The PDK used here is IHP SG13G2 with a modified .lib file: the timing, capacitance and power values were changed, while the .lef, .gds and wire RC files are unchanged. All results below are for the modified .lib, and differ from what the original PDK gives.

### src/rtl/word_display_renderer_if.sv
// Signal bundle between the game FSM, the glyph ROM and vga_adapter.
// The master side is the word display renderer.
interface word_display_renderer_if #(
    parameter int NUM_SLOTS = 6
);
    logic [1:0]             game_state;
    logic [5*NUM_SLOTS-1:0] word;
    logic [25:0]            mask;
    logic [4:0]             glyph_code;
    logic [63:0]            glyph_bits;
    logic [8:0]             x;
    logic [7:0]             y;
    logic [2:0]             colour;
    logic                   plot;
    logic                   frame_done;

    modport master (
        input  game_state, word, mask, glyph_bits,
        output glyph_code, x, y, colour, plot, frame_done
    );

    modport slave (
        output game_state, word, mask, glyph_bits,
        input  glyph_code, x, y, colour, plot, frame_done
    );
endinterface

### src/rtl/word_display_renderer.sv
// Framebuffer painter for the hidden word: screen clear on every game
// state change, then back-to-back redraws of the glyph/dash box.
module word_display_renderer #(
    parameter int         NUM_SLOTS  = 6,
    parameter int         X0         = 20,
    parameter int         SLOT_PITCH = 10,
    parameter int         Y_LETTER   = 200,
    parameter int         Y_DASH     = 210,
    parameter int         SCR_W      = 320,
    parameter int         SCR_H      = 240,
    parameter int         DASH_CODE  = 27,
    parameter logic [2:0] BG_COLOUR  = 3'b000
) (
    input  logic                    clk,
    input  logic                    resetn,
    word_display_renderer_if.master bus
);
    localparam int         WW    = 5 * NUM_SLOTS;
    localparam logic [8:0] XMAX  = 9'(SCR_W - 1);
    localparam logic [7:0] YMAX  = 8'(SCR_H - 1);
    localparam logic [8:0] BX0   = 9'(X0);
    localparam logic [8:0] BX1   = 9'(X0 + NUM_SLOTS * SLOT_PITCH - 1);
    localparam logic [7:0] BY0   = 8'(Y_LETTER);
    localparam logic [7:0] BY1   = 8'(Y_DASH + 7);
    localparam logic [7:0] DY0   = 8'(Y_DASH);
    localparam logic [8:0] PITCH = 9'(SLOT_PITCH);

    typedef enum logic [1:0] {S_CLEAR, S_DRAW, S_HOLD} state_t;

    state_t          r_state;
    logic [1:0]      r_gs;
    logic [8:0]      r_sx;
    logic [7:0]      r_sy;
    logic [WW-1:0]   r_word;
    logic [25:0]     r_mask;
    logic [2:0]      r_fg;
    logic [8:0]      r_x;
    logic [7:0]      r_y;
    logic            r_plot;
    logic            r_done;
    logic            r_en;
    logic [5:0]      r_bit;

    logic            w_chg;
    logic            w_first;
    logic            w_clr_last;
    logic            w_drw_last;
    logic [WW-1:0]   w_word;
    logic [31:0]     w_mask;
    logic [8:0]      w_dx;
    logic [8:0]      w_slot;
    logic [8:0]      w_cx;
    logic [7:0]      w_dl;
    logic [7:0]      w_dd;
    logic            w_let;
    logic            w_dash;
    logic [4:0]      w_code;
    logic            w_known;
    logic            w_en;
    logic [5:0]      w_bit;
    logic [4:0]      w_gc;
    logic [2:0]      w_fg;

    // Stage-0 pixel decode: slot, glyph cell, ROM address and lit enable
    always_comb begin
        w_chg      = bus.game_state != r_gs;
        w_first    = (r_state == S_DRAW) && (r_sx == BX0) && (r_sy == BY0);
        w_clr_last = (r_sx == XMAX) && (r_sy == YMAX);
        w_drw_last = (r_sx == BX1) && (r_sy == BY1);
        w_word     = w_first ? bus.word : r_word;
        w_mask     = {6'd0, (w_first ? bus.mask : r_mask)};
        w_dx       = r_sx - BX0;
        w_slot     = w_dx / PITCH;
        w_cx       = w_dx % PITCH;
        w_dl       = r_sy - BY0;
        w_dd       = r_sy - DY0;
        w_let      = w_dl < 8'd8;
        w_dash     = w_dd < 8'd8;
        w_code     = 5'd31;
        for (int i = 0; i < NUM_SLOTS; i++) begin
            if (w_slot == 9'(i))
                w_code = w_word[5*(NUM_SLOTS-1-i) +: 5];
        end
        // Empty slots (code >= 26) never reach the mask lookup
        w_known = w_code < 5'd26;
        w_bit   = {w_cx[2:0], (w_let ? w_dl[2:0] : w_dd[2:0])};
        w_en    = (r_state == S_DRAW) && (w_cx < 9'd8) && w_known &&
                  (w_dash || (w_let && (w_mask[w_code] || r_gs != 2'd1)));
        w_gc    = 5'd0;
        if (r_state == S_DRAW) begin
            unique case (1'b1)
                w_let:   w_gc = w_code;
                w_dash:  w_gc = 5'(DASH_CODE);
                default: w_gc = 5'd0;
            endcase
        end
        unique case (r_gs)
            2'd1:    w_fg = 3'b111;
            2'd2:    w_fg = 3'b010;
            2'd3:    w_fg = 3'b100;
            default: w_fg = 3'b000;
        endcase
    end

    // Scan FSM (stage 0) and registered pixel outputs (stage 1)
    always_ff @(posedge clk) begin
        if (!resetn) begin
            r_state <= S_CLEAR;
            r_gs    <= bus.game_state;
            r_sx    <= '0;
            r_sy    <= '0;
            r_word  <= '0;
            r_mask  <= '0;
            r_fg    <= '0;
            r_x     <= '0;
            r_y     <= '0;
            r_plot  <= 1'b0;
            r_done  <= 1'b0;
            r_en    <= 1'b0;
            r_bit   <= '0;
        end else begin
            if (r_state == S_HOLD) begin
                r_plot <= 1'b0;
                r_done <= 1'b0;
                r_en   <= 1'b0;
            end else begin
                r_x    <= r_sx;
                r_y    <= r_sy;
                r_plot <= 1'b1;
                r_en   <= w_en;
                r_bit  <= w_bit;
                r_done <= (r_state == S_CLEAR) ? w_clr_last : w_drw_last;
            end
            if (w_first) begin
                r_word <= bus.word;
                r_mask <= bus.mask;
                r_fg   <= w_fg;
            end
            if (w_chg) begin
                r_gs    <= bus.game_state;
                r_state <= S_CLEAR;
                r_sx    <= '0;
                r_sy    <= '0;
            end else begin
                unique case (r_state)
                    S_CLEAR: begin
                        if (w_clr_last) begin
                            r_state <= (r_gs == 2'd0) ? S_HOLD : S_DRAW;
                            r_sx    <= BX0;
                            r_sy    <= BY0;
                        end else if (r_sx == XMAX) begin
                            r_sx <= '0;
                            r_sy <= r_sy + 8'd1;
                        end else begin
                            r_sx <= r_sx + 9'd1;
                        end
                    end
                    S_DRAW: begin
                        if (r_sx == BX1) begin
                            r_sx <= BX0;
                            r_sy <= (r_sy == BY1) ? BY0 : r_sy + 8'd1;
                        end else begin
                            r_sx <= r_sx + 9'd1;
                        end
                    end
                    default: ;
                endcase
            end
        end
    end

    assign bus.glyph_code = w_gc;
    assign bus.x          = r_x;
    assign bus.y          = r_y;
    assign bus.plot       = r_plot;
    assign bus.frame_done = r_done;
    // ROM data arrives one cycle after the address, in step with stage 1
    assign bus.colour     = (r_en && bus.glyph_bits[r_bit]) ? r_fg : BG_COLOUR;
endmodule
### src/flat_wrapper.sv
// flat-port wrapper written by rule: the top's interface ports become plain ports
module word_display_renderer_flat 
#(
    parameter int         NUM_SLOTS  = 6,
    parameter int         X0         = 20,
    parameter int         SLOT_PITCH = 10,
    parameter int         Y_LETTER   = 200,
    parameter int         Y_DASH     = 210,
    parameter int         SCR_W      = 320,
    parameter int         SCR_H      = 240,
    parameter int         DASH_CODE  = 27,
    parameter logic [2:0] BG_COLOUR  = 3'b000
)
  (clk, resetn, bus_game_state, bus_word, bus_mask, bus_glyph_bits, bus_glyph_code, bus_x, bus_y, bus_colour, bus_plot, bus_frame_done);
  word_display_renderer_if #(.NUM_SLOTS(NUM_SLOTS)) bus_i ();
  input  logic clk;
  input  logic resetn;
  input wire logic [$bits(bus_i.game_state)-1:0] bus_game_state;
  input wire logic [$bits(bus_i.word)-1:0] bus_word;
  input wire logic [$bits(bus_i.mask)-1:0] bus_mask;
  input wire logic [$bits(bus_i.glyph_bits)-1:0] bus_glyph_bits;
  output wire logic [$bits(bus_i.glyph_code)-1:0] bus_glyph_code;
  output wire logic [$bits(bus_i.x)-1:0] bus_x;
  output wire logic [$bits(bus_i.y)-1:0] bus_y;
  output wire logic [$bits(bus_i.colour)-1:0] bus_colour;
  output wire logic [$bits(bus_i.plot)-1:0] bus_plot;
  output wire logic [$bits(bus_i.frame_done)-1:0] bus_frame_done;
  assign bus_i.game_state = bus_game_state;
  assign bus_i.word = bus_word;
  assign bus_i.mask = bus_mask;
  assign bus_i.glyph_bits = bus_glyph_bits;
  assign bus_glyph_code = bus_i.glyph_code;
  assign bus_x = bus_i.x;
  assign bus_y = bus_i.y;
  assign bus_colour = bus_i.colour;
  assign bus_plot = bus_i.plot;
  assign bus_frame_done = bus_i.frame_done;
  word_display_renderer #(.NUM_SLOTS(NUM_SLOTS), .X0(X0), .SLOT_PITCH(SLOT_PITCH), .Y_LETTER(Y_LETTER), .Y_DASH(Y_DASH), .SCR_W(SCR_W), .SCR_H(SCR_H), .DASH_CODE(DASH_CODE), .BG_COLOUR(BG_COLOUR)) u_core (.clk(clk), .resetn(resetn), .bus(bus_i));
endmodule
### config.mk
export PLATFORM = ihp-sg13g2
export DESIGN_NAME = word_display_renderer_flat
export DESIGN_NICKNAME = d
export VERILOG_FILES = /design/src/rtl/word_display_renderer_if.sv /design/src/rtl/word_display_renderer.sv /design/src/flat_wrapper.sv
export SDC_FILE = /design/constraint.sdc
export NUM_CORES = 1
export LEC_CHECK = 0
export ABC_AREA = 1
export BUFFER_PORTS_ARGS = -buffer_cell sg13g2_buf_2
export CAP_MARGIN = 10
export CORE_UTILIZATION = 40
export CTS_CLUSTER_DIAMETER = 100
export CTS_CLUSTER_SIZE = 7
export DETAILED_ROUTE_END_ITERATION = 7
export GPL_ROUTABILITY_DRIVEN = 0
export LIB_FILES = /design/modified/sg13g2_stdcell_typ_1p20V_25C.lib
export PLACE_DENSITY_LB_ADDON = 0.2
export SLEW_MARGIN = 20
export SYNTH_ARGS = -nofsm -noshare
export SYNTH_HDL_FRONTEND = slang
export SYNTH_SLANG_ARGS = --single-unit
export TNS_END_PERCENT = 30
### constraint.sdc
create_clock -name clk -period 1.6 [get_ports clk]
set_input_delay 0.08 -clock clk [delete_from_list [all_inputs] [get_ports clk]]
set_output_delay 0.08 -clock clk [all_outputs]
set_load 0.05 [all_outputs]
### ihp-sg13g2_excerpts/config.mk
# Excerpt of ihp-sg13g2/config.mk
# The design's config.mk overrides what is set with ?=.
export DONT_USE_CELLS += \
sg13g2_lgcp_1 \
sg13g2_sighold \
sg13g2_slgcp_1 \
sg13g2_dfrbp_2
export IO_PLACER_V ?= Metal2
export IO_PLACER_H ?= Metal3
export MIN_ROUTING_LAYER    ?= Metal2
export MAX_ROUTING_LAYER    ?= Metal5
### ihp-sg13g2_excerpts/tech.lef
# Excerpt of ihp-sg13g2/lef/sg13g2_tech.lef
LAYER Metal2
  TYPE ROUTING ;
  DIRECTION VERTICAL ;
  PITCH 0.48 ;
  WIDTH 0.20 ;
END Metal2
LAYER Metal3
  TYPE ROUTING ;
  DIRECTION HORIZONTAL ;
  PITCH 0.42 ;
  WIDTH 0.20 ;
END Metal3
LAYER Metal4
  TYPE ROUTING ;
  DIRECTION VERTICAL ;
  PITCH 0.48 ;
  WIDTH 0.20 ;
END Metal4
LAYER Metal5
  TYPE ROUTING ;
  DIRECTION HORIZONTAL ;
  PITCH 0.42 ;
  WIDTH 0.20 ;
END Metal5
# Excerpt of ihp-sg13g2/lef/sg13g2_stdcell.lef
SITE CoreSite
  CLASS CORE ;
  SIZE 0.48 BY 3.78 ;
END CoreSite
### ihp-sg13g2_excerpts/setRC.tcl
# Excerpt of ihp-sg13g2/setRC.tcl
# Resistance in kohm and capacitance in pF, per um of wire. Final timing uses extracted values instead.
set_layer_rc -layer Metal2 -resistance 2.53519E-03 -capacitance 1.69121E-04
set_layer_rc -layer Metal3 -resistance 1.54329E-03 -capacitance 1.82832E-04
set_layer_rc -layer Metal4 -resistance 6.31424E-04 -capacitance 1.66454E-04
set_layer_rc -layer Metal5 -resistance 6.84051E-04 -capacitance 8.57431E-05
set_wire_rc -signal -resistance 2.07259E-03 -capacitance 1.73072E-04
set_wire_rc -clock -resistance 2.48603E-03 -capacitance 1.44812E-04
### ihp-sg13g2_excerpts/modified/cells.lib
/* modified .lib: these are not the original PDK's values */
/* Excerpt of the modified library that the flow read. It holds, for a selection of cell families,
   the type with the most total area after synthesis of the first run. It also covers part of the
   worst setup path after layout of the first run. Delay tables are given for some arcs of that
   path, cut to the rows and columns near its slews and loads. The other tables are samples, cut to
   their first index points. Other cells, attributes and tables are omitted. */
/* /design/modified/sg13g2_stdcell_typ_1p20V_25C.lib (modified) */
library (sg13g2_stdcell_typ_1p20V_25C) {
  delay_model : table_lookup;
  capacitive_load_unit (1,pf);
  leakage_power_unit : "1pW";
  time_unit : "1ns";
  voltage_unit : "1V";
  nom_voltage : 1.2;
  power_lut_template (POWER_7x7ds1) {
    variable_1 : input_transition_time;
    variable_2 : total_output_net_capacitance;
  }
  lu_table_template (TIMING_DELAY_7x7ds1) {
    variable_1 : input_net_transition;
    variable_2 : total_output_net_capacitance;
  }
  power_lut_template (passive_POWER_7x1ds1) {
    variable_1 : input_transition_time;
  }
  cell (sg13g2_a21oi_1) {
    area : 9.072;
    cell_leakage_power : 127.069;
    pin (Y) {
      direction : "output";
      function : "!((A1*A2)+B1)";
      internal_power () {
        related_pin : "B1";
        rise_power (POWER_7x7ds1) {
          index_1 ("0.0186, 0.0966, 0.174");
          index_2 ("0.001, 0.0234");
          values ( \
            "0.00280007, 0.00335874", \
            "0.00272585, 0.00304801", \
            "0.00291813, 0.00295243" \
          );
        }
      }
    }
    pin (A1) {
      direction : "input";
      capacitance : 0.00289336;
    }
    pin (A2) {
      direction : "input";
      capacitance : 0.00292751;
    }
    pin (B1) {
      direction : "input";
      capacitance : 0.00276316;
    }
  }
  cell (sg13g2_a21oi_2) {
    area : 14.5152;
    pin (Y) {
      direction : "output";
      function : "!((A1*A2)+B1)";
      timing () {
        related_pin : "A1";
        timing_sense : negative_unate;
        timing_type : combinational;
        cell_rise (TIMING_DELAY_7x7ds1) {
          index_1 ("0.0186, 0.0966");
          index_2 ("0.001, 0.0468, 0.078");
          values ( \
            "0.0303093, 0.126749, 0.190991", \
            "0.0477815, 0.149734, 0.214303" \
          );
        }
      }
    }
    pin (A1) {
      direction : "input";
      capacitance : 0.00558052;
    }
    pin (A2) {
      direction : "input";
      capacitance : 0.00583707;
    }
    pin (B1) {
      direction : "input";
      capacitance : 0.00541451;
    }
  }
  cell (sg13g2_and2_1) {
    area : 9.072;
    cell_leakage_power : 177.517;
    pin (X) {
      direction : "output";
      function : "(A*B)";
      timing () {
        related_pin : "A";
        timing_sense : positive_unate;
        timing_type : combinational;
        cell_rise (TIMING_DELAY_7x7ds1) {
          index_1 ("0.0186, 0.0966");
          index_2 ("0.001, 0.0234, 0.039");
          values ( \
            "0.0616567, 0.125626, 0.16627", \
            "0.0915931, 0.156468, 0.197041" \
          );
        }
      }
    }
    pin (A) {
      direction : "input";
      capacitance : 0.00231373;
    }
    pin (B) {
      direction : "input";
      capacitance : 0.00230787;
    }
  }
  cell (sg13g2_buf_1) {
    area : 7.2576;
    cell_leakage_power : 167.682;
    pin (X) {
      direction : "output";
      function : "A";
    }
    pin (A) {
      direction : "input";
      capacitance : 0.00167491;
    }
  }
  cell (sg13g2_buf_8) {
    area : 23.5872;
    pin (X) {
      direction : "output";
      function : "A";
      timing () {
        related_pin : "A";
        timing_sense : positive_unate;
        timing_type : combinational;
        cell_fall (TIMING_DELAY_7x7ds1) {
          index_1 ("0.0186, 0.0966, 0.174");
          index_2 ("0.001, 0.1872, 0.312");
          values ( \
            "0.0523239, 0.106725, 0.136371", \
            "0.0831643, 0.138569, 0.168265", \
            "0.103698, 0.160899, 0.190607" \
          );
        }
      }
    }
    pin (A) {
      direction : "input";
      capacitance : 0.00633868;
    }
  }
  cell (sg13g2_dfrbpq_1) {
    area : 48.9888;
    cell_leakage_power : 821.931;
    pin (Q) {
      direction : "output";
      function : "IQ";
      timing () {
        related_pin : "CLK";
        timing_sense : non_unate;
        timing_type : rising_edge;
        cell_fall (TIMING_DELAY_7x7ds1) {
          index_1 ("0.0186, 0.0966, 0.174");
          index_2 ("0.001, 0.0234, 0.039");
          values ( \
            "0.146571, 0.198662, 0.231544", \
            "0.182299, 0.23451, 0.267523", \
            "0.206318, 0.258502, 0.291478" \
          );
        }
      }
    }
    pin (CLK) {
      direction : "input";
      capacitance : 0.00196647;
      internal_power () {
        rise_power (passive_POWER_7x1ds1) {
          index_1 ("0.0186, 0.0966");
          values ( \
            "0.0113782, 0.0109803" \
          );
        }
      }
    }
    pin (D) {
      direction : "input";
      capacitance : 0.00100793;
    }
    pin (RESET_B) {
      direction : "input";
      capacitance : 0.00361153;
    }
    ff (IQ,IQN) {
      clear : "RESET_B'";
      clocked_on : "CLK";
      next_state : "D";
    }
  }
  cell (sg13g2_inv_1) {
    area : 5.4432;
    cell_leakage_power : 119.076;
    pin (Y) {
      direction : "output";
      function : "!(A)";
    }
    pin (A) {
      direction : "input";
      capacitance : 0.00246601;
    }
  }
  cell (sg13g2_inv_4) {
    area : 10.8864;
    pin (Y) {
      direction : "output";
      function : "!(A)";
      timing () {
        related_pin : "A";
        timing_sense : negative_unate;
        timing_type : combinational;
        cell_fall (TIMING_DELAY_7x7ds1) {
          index_1 ("0.0186, 0.0966, 0.174");
          index_2 ("0.001, 0.0936, 0.156");
          values ( \
            "0.0125237, 0.055528, 0.0823461", \
            "0.0246248, 0.0906113, 0.119786", \
            "0.0307491, 0.116753, 0.151203" \
          );
        }
      }
    }
    pin (A) {
      direction : "input";
      capacitance : 0.00965015;
    }
  }
  cell (sg13g2_nand4_1) {
    area : 10.8864;
    cell_leakage_power : 176.734;
    pin (Y) {
      direction : "output";
      function : "!(A*B*C*D)";
      timing () {
        related_pin : "A";
        timing_sense : negative_unate;
        timing_type : combinational;
        cell_rise (TIMING_DELAY_7x7ds1) {
          index_1 ("0.0186, 0.0966, 0.174");
          index_2 ("0.001, 0.0234, 0.039");
          values ( \
            "0.0272544, 0.0907524, 0.133989", \
            "0.0525253, 0.133998, 0.17854", \
            "0.0650716, 0.168484, 0.217994" \
          );
        }
      }
    }
    pin (A) {
      direction : "input";
      capacitance : 0.00281361;
    }
    pin (B) {
      direction : "input";
      capacitance : 0.00295013;
    }
    pin (C) {
      direction : "input";
      capacitance : 0.00296849;
    }
    pin (D) {
      direction : "input";
      capacitance : 0.00293935;
    }
  }
  cell (sg13g2_nor2_1) {
    area : 7.2576;
    cell_leakage_power : 111.117;
    pin (Y) {
      direction : "output";
      function : "!(A+B)";
      internal_power () {
        related_pin : "B";
        rise_power (POWER_7x7ds1) {
          index_1 ("0.0186, 0.0966");
          index_2 ("0.001, 0.0234, 0.039");
          values ( \
            "0.00197527, 0.00234472, 0.00234694", \
            "0.0019015, 0.00212074, 0.00215215" \
          );
        }
      }
    }
    pin (A) {
      direction : "input";
      capacitance : 0.00209807;
    }
    pin (B) {
      direction : "input";
      capacitance : 0.00201415;
    }
  }
  cell (sg13g2_nor3_2) {
    area : 16.3296;
    pin (Y) {
      direction : "output";
      function : "!(A+B+C)";
      timing () {
        related_pin : "C";
        timing_sense : negative_unate;
        timing_type : combinational;
        cell_fall (TIMING_DELAY_7x7ds1) {
          index_1 ("0.0186, 0.0966");
          index_2 ("0.001, 0.0468, 0.078");
          values ( \
            "0.0133686, 0.0457737, 0.0668633", \
            "0.0264682, 0.0740912, 0.0969174" \
          );
        }
      }
    }
    pin (A) {
      direction : "input";
      capacitance : 0.00397419;
    }
    pin (B) {
      direction : "input";
      capacitance : 0.00396874;
    }
    pin (C) {
      direction : "input";
      capacitance : 0.00384458;
    }
  }
  cell (sg13g2_o21ai_1) {
    area : 9.072;
    cell_leakage_power : 174.763;
    pin (Y) {
      direction : "output";
      function : "!((A1+A2)*B1)";
      timing () {
        related_pin : "A1";
        timing_sense : negative_unate;
        timing_type : combinational;
        cell_rise (TIMING_DELAY_7x7ds1) {
          index_1 ("0.0186, 0.0966");
          index_2 ("0.001, 0.0234, 0.039");
          values ( \
            "0.062831, 0.210209, 0.311125", \
            "0.0896274, 0.24067, 0.341852" \
          );
        }
      }
    }
    pin (A1) {
      direction : "input";
      capacitance : 0.00343898;
    }
    pin (A2) {
      direction : "input";
      capacitance : 0.00340741;
    }
    pin (B1) {
      direction : "input";
      capacitance : 0.00327382;
    }
  }
  cell (sg13g2_tiehi) {
    area : 7.2576;
    cell_leakage_power : 81.8732;
    pin (L_HI) {
      direction : "output";
      function : "1";
    }
  }
  cell (sg13g2_xnor2_1) {
    area : 14.5152;
    cell_leakage_power : 235.668;
    pin (Y) {
      direction : "output";
      function : "!(A^B)";
      timing () {
        related_pin : "A";
        timing_sense : non_unate;
        timing_type : combinational;
        cell_rise (TIMING_DELAY_7x7ds1) {
          index_1 ("0.0186, 0.0966, 0.174");
          index_2 ("0.001, 0.0234");
          values ( \
            "0.0511323, 0.17523", \
            "0.0770215, 0.205468", \
            "0.0931044, 0.231585" \
          );
        }
      }
    }
    pin (A) {
      direction : "input";
      capacitance : 0.00449743;
    }
    pin (B) {
      direction : "input";
      capacitance : 0.00407065;
    }
  }
}
(results with the modified .lib)
# Word level (Yosys, flattened, before mapping)
# Index checks and enable logic that the tools add are counted.
[word_totals]
inputBits = 124
output_inout_bits = 27
latchBits = 0
ff_bits = 106
wordCells = 98
n_memories = 0
romBits = 0
ram_bits = 0
[classes]
n_mux = 31
n_lt_le_gt_ge = 6
n_reduce_logical = 19
n_shift = 0
bitwise_logic = 1
n_mul = 0
div = 2
eq_ne = 21
addsub = 5
[op_table]
columns = ["op", "count"]
rows = [
  ["$mux 5", 7],
  ["$mux 8", 4],
  ["$mux 30", 1],
  ["$mux 9", 3],
  ["$mux 26", 1],
  ["$eq 8x8->1 const B", 3],
  ["$eq 9x2->1 const B", 2],
  ["$eq 9x3->1 const B", 2],
  ["$pmux 9 s2", 1],
  ["$lt 8x4->1 const B", 2],
  ["$pmux 8 s2", 1],
  ["$sub 8x8->8 const B", 2],
  ["$pmux 5 s2", 1],
  ["$add 9x1->9 const B", 1],
  ["$div 9x4->9 const B", 1],
  ["$eq 9x1->1 const B", 1],
  ["$eq 9x5->1 const B", 1],
  ["$eq 9x7->1 const B", 1],
  ["$eq 9x9->1 const B", 1],
  ["$logic_and 1x1->1", 9],
  ["$logic_not 9->1", 1],
  ["$lt 9x4->1 const B", 1],
  ["$mod 9x4->9 const B", 1],
  ["$pmux 3 s3", 1],
  ["23 further kinds", 36],
]

# Depth between registers and ports, before layout
# Gate-level depths: netlist of the first run.
[depth]
ltp_word = 16
depth_mapped = 51

# Worst setup path after synthesis of the first run
# Ideal clock, no wire load.
[synth_timing]
path_type = "register to register"
start = "register u_core.r_sx[6]"
end = "register u_core.r_en"
path_buffers = 3
synth_period_minus_slack_ps = 1695
setup_slack_ps = -95
setup_ps = 108
arrival_ps = 1587
stages_incl_launch_ff = 47
path_cell_list = "dfrbpq_1 > buf_8 > nor2_2 > inv_1 > nor2_2 > nor2b_1 > nor2_2 > nor2_2 > nor2_1 > nor2_2 > nor2_2 > nor2_2 > nor2_1 > nor2_2 > nor2_2 > a21oi_1 > inv_1 > nor2_2 > (+11 left out) > inv_2 > nor2_1 > nor3_2 > inv_1 > nor2_1 > nor2b_1 > nor2_1 > buf_8 > inv_4 > nor2_1 > a21oi_1 > nor3_1 > nor2b_1 > nor2b_1 > nor2b_1 > nor2b_1 > nor2b_1 > nor2b_2"
[synth_between]
elab_chain_len = 16
[synth_lines]
columns = ["item", "line_no", "source"]
rows = [
  ["from (decl)", "word_display_renderer.sv:32", "logic [8:0] r_sx;"],
  ["from (signal assigned)", "word_display_renderer.sv:155", "r_sx <= r_sx + 9'd1;"],
  ["from (signal assigned)", "word_display_renderer.sv:163", "r_sx <= r_sx + 9'd1;"],
  ["parallel branches: the longest is 15 deep, another holds $sub 9x5->9", "--", ""],
  ["$logic_and 1x1->1 *", "word_display_renderer.sv:87", "w_en = (r_state == S_DRAW) && (w_cx < 9'd8) && w_known &&"],
  ["to (signal assigned)", "word_display_renderer.sv:130", "r_en <= w_en;"],
  ["to (decl)", "word_display_renderer.sv:41", "logic r_en;"],
]
# Every way passes the cells marked *. The select of a mux whose other input is x is not followed.
# A chain may end at the register's enable or synchronous reset.

# Worst setup path after layout of the first run
[layout_timing]
start = "register u_core.r_sx[3]"
end = "output bus_glyph_code[4]"
[layout_between]
elab_chain_len = 12
[layout_lines]
columns = ["item", "line_no", "source"]
rows = [
  ["parallel branches: the longest is 9 deep, another holds $sub 9x5->9", "--", ""],
  ["$mux 5 *", "word_display_renderer.sv:81", "if (w_slot == 9'(i))"],
  ["$pmux 5 s2 *", "word_display_renderer.sv:91", "unique case (1'b1)"],
  ["$mux 5 *", "word_display_renderer.sv:90", "if (r_state == S_DRAW) begin"],
  ["to (decl)", "flat_wrapper.sv:22", "output wire logic [$bits(bus_i.glyph_code)-1:0] bus_glyph_code;"],
]
# Every way passes the cells marked *.

# The excerpt's cells in the synthesized netlist of the first run
[synth_cells_by_type]
columns = ["cell_type", "count", "area_um2"]
rows = [
  ["dfrbpq_1", 104, 5094.8],
  ["nor2_1", 248, 1799.9],
  ["a21oi_1", 81, 734.8],
  ["inv_1", 101, 549.8],
  ["buf_1", 47, 341.1],
  ["nor3_2", 17, 277.6],
  ["buf_8", 8, 188.7],
  ["xnor2_1", 6, 87.1],
  ["nand4_1", 5, 54.4],
  ["and2_1", 2, 18.1],
  ["inv_4", 1, 10.9],
  ["o21ai_1", 1, 9.1],
  ["tiehi", 1, 7.3],
  ["other types (14)", 341, 3222.3],
  ["all cells", 963, 12395.9],
]

# Worst setup path after layout of the first run, arc by arc
# Extracted parasitics: loads include the wires, and delays are computed at the effective capacitance, not at the whole load.
[layout_launch]
path_type = "register to output"
launch_clock_arrival_ns = 0.2102
[layout_path_arcs]
columns = ["cell_type", "pins", "edges", "input_wire_delay_ns", "in_slew_ns", "load_cap_pF", "arc_delay_ns", "out_arrival_ns"]
rows = [
  ["dfrbpq_1", "CLK->Q", "rise->fall", 0.0000, 0.0213, 0.0073, 0.1625, 0.3726],
  ["nor2_2", "A->Y", "fall->rise", 0.0001, 0.0300, 0.0114, 0.0453, 0.4180],
  ["nor2b_2", "A->Y", "rise->fall", 0.0001, 0.0391, 0.0185, 0.0299, 0.4481],
  ["nor2_2", "B->Y", "fall->rise", 0.0002, 0.0272, 0.0108, 0.0390, 0.4872],
  ["nor2_2", "B->Y", "rise->fall", 0.0001, 0.0394, 0.0042, 0.0180, 0.5053],
  ["nor2_2", "B->Y", "fall->rise", 0.0000, 0.0118, 0.0167, 0.0464, 0.5518],
  ["inv_2", "A->Y", "rise->fall", 0.0002, 0.0510, 0.0068, 0.0252, 0.5772],
  ["nor2_2", "A->Y", "fall->rise", 0.0000, 0.0166, 0.0137, 0.0466, 0.6238],
  ["nor2_2", "A->Y", "rise->fall", 0.0001, 0.0435, 0.0061, 0.0238, 0.6477],
  ["nor2_2", "B->Y", "fall->rise", 0.0001, 0.0152, 0.0098, 0.0346, 0.6824],
  ["nor2_2", "B->Y", "rise->fall", 0.0000, 0.0346, 0.0100, 0.0222, 0.7047],
  ["nor2_2", "B->Y", "fall->rise", 0.0001, 0.0242, 0.0135, 0.0434, 0.7481],
  ["(+16 left out)", "--", "--", "--", "--", "--", "--", "--"],
  ["inv_2", "A->Y", "fall->rise", 0.0001, 0.0249, 0.0141, 0.0298, 1.4390],
  ["buf_1", "A->X", "rise->rise", 0.0002, 0.0275, 0.0050, 0.0542, 1.4933],
  ["nor2_1", "B->Y", "rise->fall", 0.0000, 0.0249, 0.0047, 0.0198, 1.5131],
  ["nor2_2", "A->Y", "fall->rise", 0.0000, 0.0222, 0.0048, 0.0316, 1.5448],
  ["nor2b_2", "B_N->Y", "rise->rise", 0.0001, 0.0229, 0.0075, 0.0608, 1.6056],
  ["nor3_2", "C->Y", "rise->fall", 0.0001, 0.0293, 0.0060, 0.0190, 1.6247],
  ["nor2_2", "A->Y", "fall->rise", 0.0001, 0.0178, 0.0129, 0.0453, 1.6701],
  ["buf_2", "A->X", "rise->rise", 0.0004, 0.0416, 0.0122, 0.0700, 1.7405],
  ["inv_4", "A->Y", "rise->fall", 0.0001, 0.0301, 0.0176, 0.0225, 1.7632],
  ["a21oi_2", "A1->Y", "fall->rise", 0.0003, 0.0160, 0.0080, 0.0443, 1.8078],
  ["inv_2", "A->Y", "rise->fall", 0.0001, 0.0451, 0.0166, 0.0343, 1.8422],
  ["buf_8", "A->X", "fall->fall", 0.0004, 0.0269, 0.0529, 0.0705, 1.9131],
]
[layout_path_end]
arrival_ns = 1.9137
required_time_ns = 1.5200
setup_slack_ns = -0.3937

(results with the modified .lib)
==> impl_metrics.tcl, run 1 <==
set metrics [dict create \
    status "finished with violations" \
    violations "fanout limit, setup timing" \
    cts_tree "built" \
    critPathKind "reg2out" \
    cp_common_cell "nor2_2" \
    ys_seq_elements 104 \
    synth.top_cell.area_share_pct 41.1 \
    hp-class "in2reg" \
    slew_violations 0 \
    areaGrowthSynthToFinish_pct 34.8 \
    fin_ws_ns -0.394 \
    path_clk_slew_ns 0.02 \
    synth_xor_area_share_pct 0.820 \
    grt_max_degree 17 \
    htreeDepth 4 \
    wl_metal3_mm 12.9 \
    grt_pass1_vias 7092 \
    cts_made_buffers 17 \
    vias_per_cell 5.05 \
    rrSetupSlack_ns -0.34 \
    crit_family "simple AND/OR/NAND/NOR gates" \
    ff_latch_area_sq_um 5100 \
    syn_area_sq_um 12400 \
    slowest_delay_ns 0.16 \
    std_cell_rows 46 \
    p_leak_nw 1330 \
    crit_buf_inv 7 \
    yosysWarnings 1 \
    num-fill-cells 1857 \
    worstSetupStartpointType "register" \
    netlist_top_cells_area "dfrbpq_1 41%, nor2_1 15%, nor3_1 11%" \
    clk_latency_ns 0.22 \
    clockBufferDepth 2 \
    max-cap-violations 0 \
    syn_avg_cell_area_sq_um 12.9 \
    start_util_pct 40.6 \
    finalWirelength_mm 28.4 \
    crit_path_end_kind "output pin" \
    yosysSeqAreaShare_pct 41.1 \
    layout.nets 1510 \
    clock-sinks 104 \
    first_pass_iters 5 \
    synth_compound_area_share_pct 6.56 \
    placed_area_sq_um 15300 \
    max_slew_margin_pct 93.2 \
    setup_viol 6 \
    grt_usage_pct 8.40 \
    dp_hpwl_mm 23.3 \
    drt_iter0_drc 296 \
    cts-root-buf "buf_8" \
    final_area_sq_um 16700 \
    cp_max_fo 8 \
    ios 151 \
    finish.utilization_pct 54.7 \
    cellPowerDensity_nw_per_um2 349 \
    multi_input_area_sq_um 6250 \
    synthSimpleGateAreaFrac_pct 41.9 \
    die_w_um 211 \
    final_layout_size_suffix_gt1_share_pct 21.3 \
    fp.dieH_um 211 \
    arrival_ns 1.91 \
    drc 0 \
    power_mw 5.83 \
    antenna_found_initial 0 \
    wl_per_cell_um 20.4 \
    postRouteAntennaNets 0 \
    routed-via-count 7032 \
    cp.required_ns 1.52 \
    grt_pass1_wl_mm 43.6 \
    overflow 0 \
    metal4_length_um 443 \
    wl_metal2_mm 15.0 \
    syn_inst 963 \
    yosysTopAreaCell "dfrbpq_1" \
    ir_drop_mv 7.98 \
    timing.fmax_ghz 0.502 \
    dieArea_sq_um 44500 \
    min_period_ns 1.99 \
    core_area_sq_um 30500 \
    synthMuxAreaShare_pct 0 \
    ys_types 27 \
    nWellTaps 0 \
    fanout_violations 1 \
    num_antenna_cells 0 \
    worst_slew_pin_slew_ns 0.171 \
    synth_comb_area_leader "simple AND/OR/NAND/NOR gates" \
    io_buffers 150 \
    clock_skew_ns 0.0127 \
    slowest_stage "dfrbpq_1" \
    finalHoldViolations 0 \
    tns_ns -2.20 \
    rsz0062_at_grt "yes" \
    min_period_over_period_pct 125 \
]
==> synthesized netlist by cell type <==
master,number
and2_2,1
buf_4,1
nand4_1,5
a221oi_1,4
and2_1,2
xnor2_1,6
inv_1,101
nor4_1,15
a22oi_1,1
inv_4,1
xor2_1,1
dfrbpq_1,104
buf_2,7
buf_8,8
buf_1,47
tiehi,1
o21ai_1,1
nor3_2,17
nor2b_1,113
nand3_1,5
nor2b_2,7
nor3_1,148
inv_2,3
nand2_1,5
nor2_2,30
a21oi_1,81
nor2_1,248
==> sequential cells by signal, summed over array words and instances, names as in the netlist <==
signal / flops
u_core.r_word: 30
u_core.r_fg: 3
u_core.r_mask: 26
u_core.r_sx: 9
u_core.bus.frame_done: 1
u_core.bus.y: 7
u_core.r_gs: 2
u_core.r_sy: 8
u_core.bus.plot: 1
u_core.r_bit: 6
u_core.bus.x: 8
u_core.r_en: 1
u_core.r_state: 2
==> worst register-to-register path: cells and delay by family, from the launching register on <==
kind | cells | stage delay (ns)
flops | 1 | 0.16
buf+inv | 5 | 0.26
simple gates | 39 | 1.44
==> worst paths after layout <==
check	from	end	cells past startpoint
max	u_core.r_sx[3]	bus_glyph_code[4]	39
min	bus_word[1]	u_core.r_word[1]	3
max reg2reg	u_core.r_sx[3]	u_core.r_en	44
min reg2reg	u_core.bus.x[7]	u_core.bus.x[7]	2
==> stage by stage <==
stage | hold WS (ns) | setup slack, ns | instances
3_3_place_gp | 0.167 | -0.234 | 1336
6_report | 0.0162 | -0.394 | 1392
4_1_cts | 0.000436 | -0.422 | 1375
3_5_place_dp | 0.169 | -0.306 | 1336
5_1_grt | 0.00104 | -0.597 | 1392
2_1_floorplan | 0.151 | -0.0896 | 1066
==> metal layers <==
metal   share of wire, %  vias to the layer above  global-route usage (%)
Metal1                 -                     3907                       -
Metal2                53                     3044                    20.5
Metal3                45                       81                    13.7
Metal4               1.6                        0                  0.0795
Metal5                 0                        -                       0
==> cell type report <==
type                    count  share of cell area (%)
inverters                 105                    3.63
repair buffers            364                    19.0
flip-flops and latches    104                    30.5
multi-input cells         690                    37.4
tie cells                 104                    4.52
clock buffers              25                    4.92
==> layout by cell type (no fill, tap or decap), drive strengths merged <==
master	n
nand4	5
nor3	165
a221oi	4
and2	3
a21oi	81
tiehi	104
dfrbpq	104
nor2b	120
xnor2	6
dlygate4sd3	15
inv	105
xor2	1
nor2	278
buf	374
a22oi	1
nand3	5
o21ai	1
nand2	5
nor4	15
==> power by group <==
part	internal [mW]	switching (mW)
Combinational	0.126	0.122
Clock	1.29	0.643
Sequential	3.64	0.00727
==> kinds of logic after synthesis <==
family,count (synthesis)
and+or+nand+nor,596
buffers and inverters,168
DFF,104
AOI/OAI and AO/OA,87
xor gates and xnor gates,7
other,1
==> what timing repair did <==
action                                 CTS  global route
endpoints found under the hold margin    6             9
pin swaps                               10             9
setup endpoints to repair                6             8
gates resized for setup                 35            24
hold buffers                             6             9
setup buffers                            8             8
Power figures use the tool's default switching activity.
==> inputs of run 2 (changes only) <==
--- a/config.mk
+++ b/config.mk
@@ -14,7 +14,6 @@
 export DETAILED_ROUTE_END_ITERATION = 7
 export GPL_ROUTABILITY_DRIVEN = 0
 export LIB_FILES = /design/modified/sg13g2_stdcell_typ_1p20V_25C.lib
-export PLACE_DENSITY_LB_ADDON = 0.2
 export SLEW_MARGIN = 20
 export SYNTH_ARGS = -nofsm -noshare
 export SYNTH_HDL_FRONTEND = slang
==> constraint.sdc (replaced) <==
create_clock -name clk -period 1.8 [get_ports clk]
set_input_delay 0.09 -clock clk [delete_from_list [all_inputs] [get_ports clk]]
set_output_delay 0.09 -clock clk [all_outputs]
set_load 0.05 [all_outputs]
(results with the modified .lib)
==> run 2 against run 1 <==
Compared with the run above: the run still ends with fanout limit, setup timing unresolved; design area decreased by 2.0%; flip-flop and latch count unchanged; combinational power decreased by 13%; critical endpoint is now bus_glyph_code[1]; count of clock-buffer cells in the layout unchanged; critical path depth decreased by 4; cell count decreased by 2.2%; wire length decreased by 3.4%; largest cell class unchanged; setup slack improved by 0.19 ns; hold slack improved by 0.0056 ns; highest routed layer unchanged; largest power group unchanged.
==> impl_metrics.tcl, run 2 (synthesis results as in run 1) <==
set metrics [dict create \
    arrival_ns 1.91 \
    cellPowerDensity_nw_per_um2 316 \
    cts_tree "built" \
    slowest_delay_ns 0.16 \
    std_cell_rows 46 \
    core_area_sq_um 30500 \
    grt_pass1_vias 6959 \
    fin_ws_ns -0.200 \
    violations "fanout limit, setup timing" \
    grt_max_degree 17 \
    rsz0062_at_grt "yes" \
    grt_pass1_wl_mm 42.2 \
    finalWirelength_mm 27.5 \
    setup_viol 6 \
    fanout_violations 1 \
    clock-sinks 104 \
    metal4_length_um 462 \
    placed_area_sq_um 15100 \
    timing.fmax_ghz 0.500 \
    max_slew_margin_pct 92.2 \
    drc 0 \
    layout.nets 1479 \
    min_period_ns 2.00 \
    power_mw 5.17 \
    num_antenna_cells 0 \
    ff_latch_area_sq_um 5100 \
    slew_violations 0 \
    ir_drop_mv 4.00 \
    dp_hpwl_mm 22.6 \
    largest_register_ffs 30 \
    clk_latency_ns 0.22 \
    cp_max_fo 4 \
    drt_iter0_drc 269 \
    clockBufferDepth 2 \
    cp_common_cell "nor2_2" \
    critPathKind "reg2out" \
    min_period_over_period_pct 111 \
    crit_path_end_kind "output pin" \
    layout_common_cells "242 x nor2_1, 168 x buf_2, 156 x buf_1" \
    start_util_pct 40.6 \
    max-cap-violations 0 \
    top_register "u_core.r_word" \
    path_clk_slew_ns 0.02 \
    worst_slew_pin_slew_ns 0.195 \
    fp.dieH_um 211 \
    postRouteAntennaNets 0 \
    cts_made_buffers 17 \
    grt_usage_pct 8.09 \
    reg_top3 "u_core.r_word: 30 flops, u_core.r_mask: 26 flops, u_core.r_sx: 9 flops" \
    status "finished with violations" \
    slowest_stage "dfrbpq_1" \
    vias_per_cell 5.09 \
    final_area_sq_um 16400 \
    areaGrowthSynthToFinish_pct 32.0 \
    wl_metal3_mm 12.5 \
    routed-via-count 6930 \
    die_w_um 211 \
    worstSetupStartpointType "register" \
    cts-root-buf "buf_8" \
    io_buffers 150 \
    htreeDepth 4 \
    num-fill-cells 1879 \
    nWellTaps 0 \
    multi_input_area_sq_um 6200 \
    ios 151 \
    clock_skew_ns 0.0149 \
    finalHoldViolations 0 \
    final_common_cell "nor2_1" \
    hp-class "in2reg" \
    wl_per_cell_um 20.2 \
    wl_metal2_mm 14.4 \
    p_leak_nw 1350 \
    first_pass_iters 4 \
    final_layout_size_suffix_gt1_share_pct 20.4 \
    cp.required_ns 1.71 \
    overflow 0 \
    antenna_found_initial 0 \
    finish.utilization_pct 53.6 \
    dieArea_sq_um 44500 \
]
-- run 2: area by class of cell --
class,instances,area share [%]
multi-input combinational,690,37.9
clock buffer,25,5.02
timing repair buffer,333,17.7
inverter,105,3.64
tie,104,4.61
sequential,104,31.2
-- run 2: worst paths after layout --
kind | from | end | slack (ns) | depth (start not counted)
setup / recovery | u_core.r_sx[2] | bus_glyph_code[1] | -0.20 | 35
hold reg to reg | u_core.bus.y[5] | u_core.bus.y[5] | 0.24 | 2
setup reg to reg | u_core.r_sx[2] | u_core.r_en | -0.18 | 41
hold / removal | bus_mask[6] | u_core.r_mask[6] | 0.02 | 3
-- run 2: report_power, final --
part | total [mW] | switching [mW] | internal, mW
clock | 1.71 | 0.560 | 1.15
combinational | 0.216 | 0.107 | 0.108
sequential | 3.24 | 0.00580 | 3.24
-- run 2: critical path: cells and delay by family, from the launching register on --
family / cells / cell delay, ns
simple gates: 21 / 0.86
flops: 1 / 0.16
buf+inv: 11 / 0.53
compound gates: 3 / 0.13
-- run 2: repair_timing --
| item | CTS | global route |
|---|---|---|
| resized for setup | 26 | 15 |
| endpoints found under the hold margin | 2 | 9 |
| setup endpoints to repair | 6 | 6 |
| pin swaps | 13 | 15 |
| hold buffers | 2 | 9 |
| setup buffers | 7 | 6 |
-- run 2: stage by stage --
step                std cells  setup TNS, ns  hold slack, ns  worst slack [ns]
floorplan                1066              0           0.161             0.105
global placement         1312        -0.0891           0.180           -0.0499
detailed placement       1312         -0.242           0.180            -0.106
CTS                      1346          -1.16         0.00268            -0.216
global route             1361          -2.10        0.000832            -0.368
finish                   1361          -1.13          0.0218            -0.200
-- run 2: layer usage --
| layer | GRT usage (%) | part of all wire [%] | vias up |
|---|---|---|---|
| Metal5 | 0 | 0 | - |
| Metal4 | 0 | 1.7 | 0 |
| Metal3 | 13.4 | 46 | 94 |
| Metal2 | 19.5 | 53 | 2995 |
| Metal1 | - | - | 3841 |
==> inputs of run 3 (changes only) <==
==> constraint.sdc (replaced) <==
create_clock -name clk -period 1.8 [get_ports clk]
set_input_delay 0.09 -clock clk [delete_from_list [all_inputs] [get_ports clk]]
set_output_delay 0.09 -clock clk [all_outputs]
set_load 0.01 [all_outputs]
(results with the modified .lib)
==> run 3 against run 2 <==
Compared with the run above: the flow still finishes with violations (fanout limit, setup timing); count of clock-buffer cells in the layout stayed put; hold slack gained 0.0058 ns; fmax down 0.12%; setup slack worse by 0.0024 ns; largest power group unchanged.
==> impl_metrics.tcl, run 3 (synthesis results as in run 1) <==
set metrics [dict create \
    worstSetupStartpointType "register" \
    violations "fanout limit, setup timing" \
    clock-sinks 104 \
    layout_common_cells "236 x nor2_1, 178 x buf_2, 155 x buf_1" \
    finalWirelength_mm 27.7 \
    slowest_delay_ns 0.16 \
    io_buffers 150 \
    arrival_ns 2.11 \
    placed_area_sq_um 15000 \
    ff_latch_area_sq_um 5100 \
    p_leak_nw 1350 \
    sequentialPowerShare_pct 62.8 \
    reg_top3 "u_core.r_word: 30 flops, u_core.r_mask: 26 flops, u_core.r_sx: 9 flops" \
    cts_tree "built" \
    crit_buf_inv 5 \
    num_antenna_cells 0 \
    final_common_cell "nor2_1" \
    min_from "bus_mask[14]" \
    critPathKind "reg2reg" \
    std_cell_rows 46 \
    largest_register_ffs 30 \
    crit_path_end_kind "register" \
    cts-root-buf "buf_8" \
    nWellTaps 0 \
    final_layout_size_suffix_gt1_share_pct 22.8 \
    path_clk_slew_ns 0.02 \
    power_mw 5.16 \
    cts_made_buffers 17 \
    top_register "u_core.r_word" \
    cp.required_ns 1.90 \
    clockBufferDepth 2 \
    slew_violations 0 \
    cp_max_fo 7 \
    first_pass_iters 4 \
    worst_slew_pin_slew_ns 0.272 \
    drt_iter0_drc 279 \
    r2r-start "u_core.r_sx[3]" \
    fin_ws_ns -0.202 \
    max-cap-violations 0 \
    num-fill-cells 1874 \
    holdWs_ns 0.0277 \
    overflow 0 \
    fp.dieH_um 211 \
    final_area_sq_um 16400 \
    pwr-share-comb_pct 4.0 \
    layout.nets 1480 \
    finalHoldViolations 0 \
    crit_family "simple AND/OR/NAND/NOR gates" \
    cp_common_cell "nor2_2" \
    tns_ns -1.12 \
    clockPowerShare_pct 33.2 \
    routed-via-count 6957 \
    dp_hpwl_mm 22.7 \
    max_slew_margin_pct 89.1 \
    p_sw_mw 0.674 \
    rsz0062_at_grt "yes" \
    cellPowerDensity_nw_per_um2 314 \
    multi_input_area_sq_um 6310 \
    htreeDepth 4 \
    core_area_sq_um 30500 \
    grt_usage_pct 8.15 \
    setup_viol 6 \
    hp-class "in2reg" \
    clk_latency_ns 0.22 \
    wl_per_cell_um 20.3 \
    clock_skew_ns 0.00776 \
    grt_pass1_wl_mm 42.7 \
    drc 0 \
    antenna_found_initial 0 \
    dp_slack_ns -0.106 \
    status "finished with violations" \
    timing.fmax_ghz 0.500 \
    die_w_um 211 \
    start_util_pct 40.6 \
    ios 151 \
    ir_drop_mv 6.02 \
    vias_per_cell 5.11 \
    grt_max_degree 17 \
    postRouteAntennaNets 0 \
    slowest_stage "dfrbpq_1" \
    dieArea_sq_um 44500 \
    switching_share_pct 13.0 \
    min_period_over_period_pct 111 \
    intPower_mw 4.49 \
    areaGrowthSynthToFinish_pct 32.7 \
    grt_pass1_vias 7121 \
    startpoint "u_core.r_sx[3]" \
    min_period_ns 2.00 \
    fanout_violations 1 \
]
[run 3: worst min-delay path, delay by kind of cell]
family	cells	cell delay (ns)
compound gates	1	0.06
buf+inv	1	0.05
simple gates	1	0.02
[run 3: through the flow]
stage	cells	utilization, %
floorplan	1066	-
global placement	1308	49.3
detailed placement	1308	49.3
CTS	1343	52.4
global route	1362	53.8
finish	1362	53.8
[run 3: path summary, 6_finish.rpt]
| kind | to | slack (ns) | depth (start not counted) |
|---|---|---|---|
| worst max-delay path | u_core.r_en | -0.20 | 44 |
| worst max register to register | u_core.r_en | -0.20 | 44 |
| worst min register to register | u_core.bus.x[3] | 0.24 | 2 |
| worst min-delay path | u_core.r_mask[14] | 0.03 | 3 |
[run 3: cell type report]
type	instances	area share, %
multi-input cells	690	38.4
flip-flops and latches	104	31.0
repair buffers	334	17.4
clock buffers	25	5.00
tie cells	104	4.59
inverters	105	3.66
[run 3: timing repair]
item	CTS	global route
setup buffers	8	19
pin swaps	12	36
setup endpoints to repair	6	6
gates resized for setup	15	55
hold buffers	2	1
endpoints found under the hold margin	2	1
[run 3: power groups by stage]
stage | Sequential (mW) | Combinational (mW) | Clock, mW
after floorplan | 3.26 | 0.0934 | 0
after global placement | 3.26 | 0.195 | 0
after detailed placement | 3.26 | 0.196 | 0
after CTS | 3.24 | 0.199 | 1.75
after global routing | 3.24 | 0.232 | 1.82
final | 3.24 | 0.205 | 1.71
[run 3: layer usage]
layer	vias up	wire [um]	track usage, %
Metal2	3021	14600	19.7
Metal5	-	0	0
Metal1	3845	-	-
Metal4	0	520	0.109
Metal3	91	12500	13.5
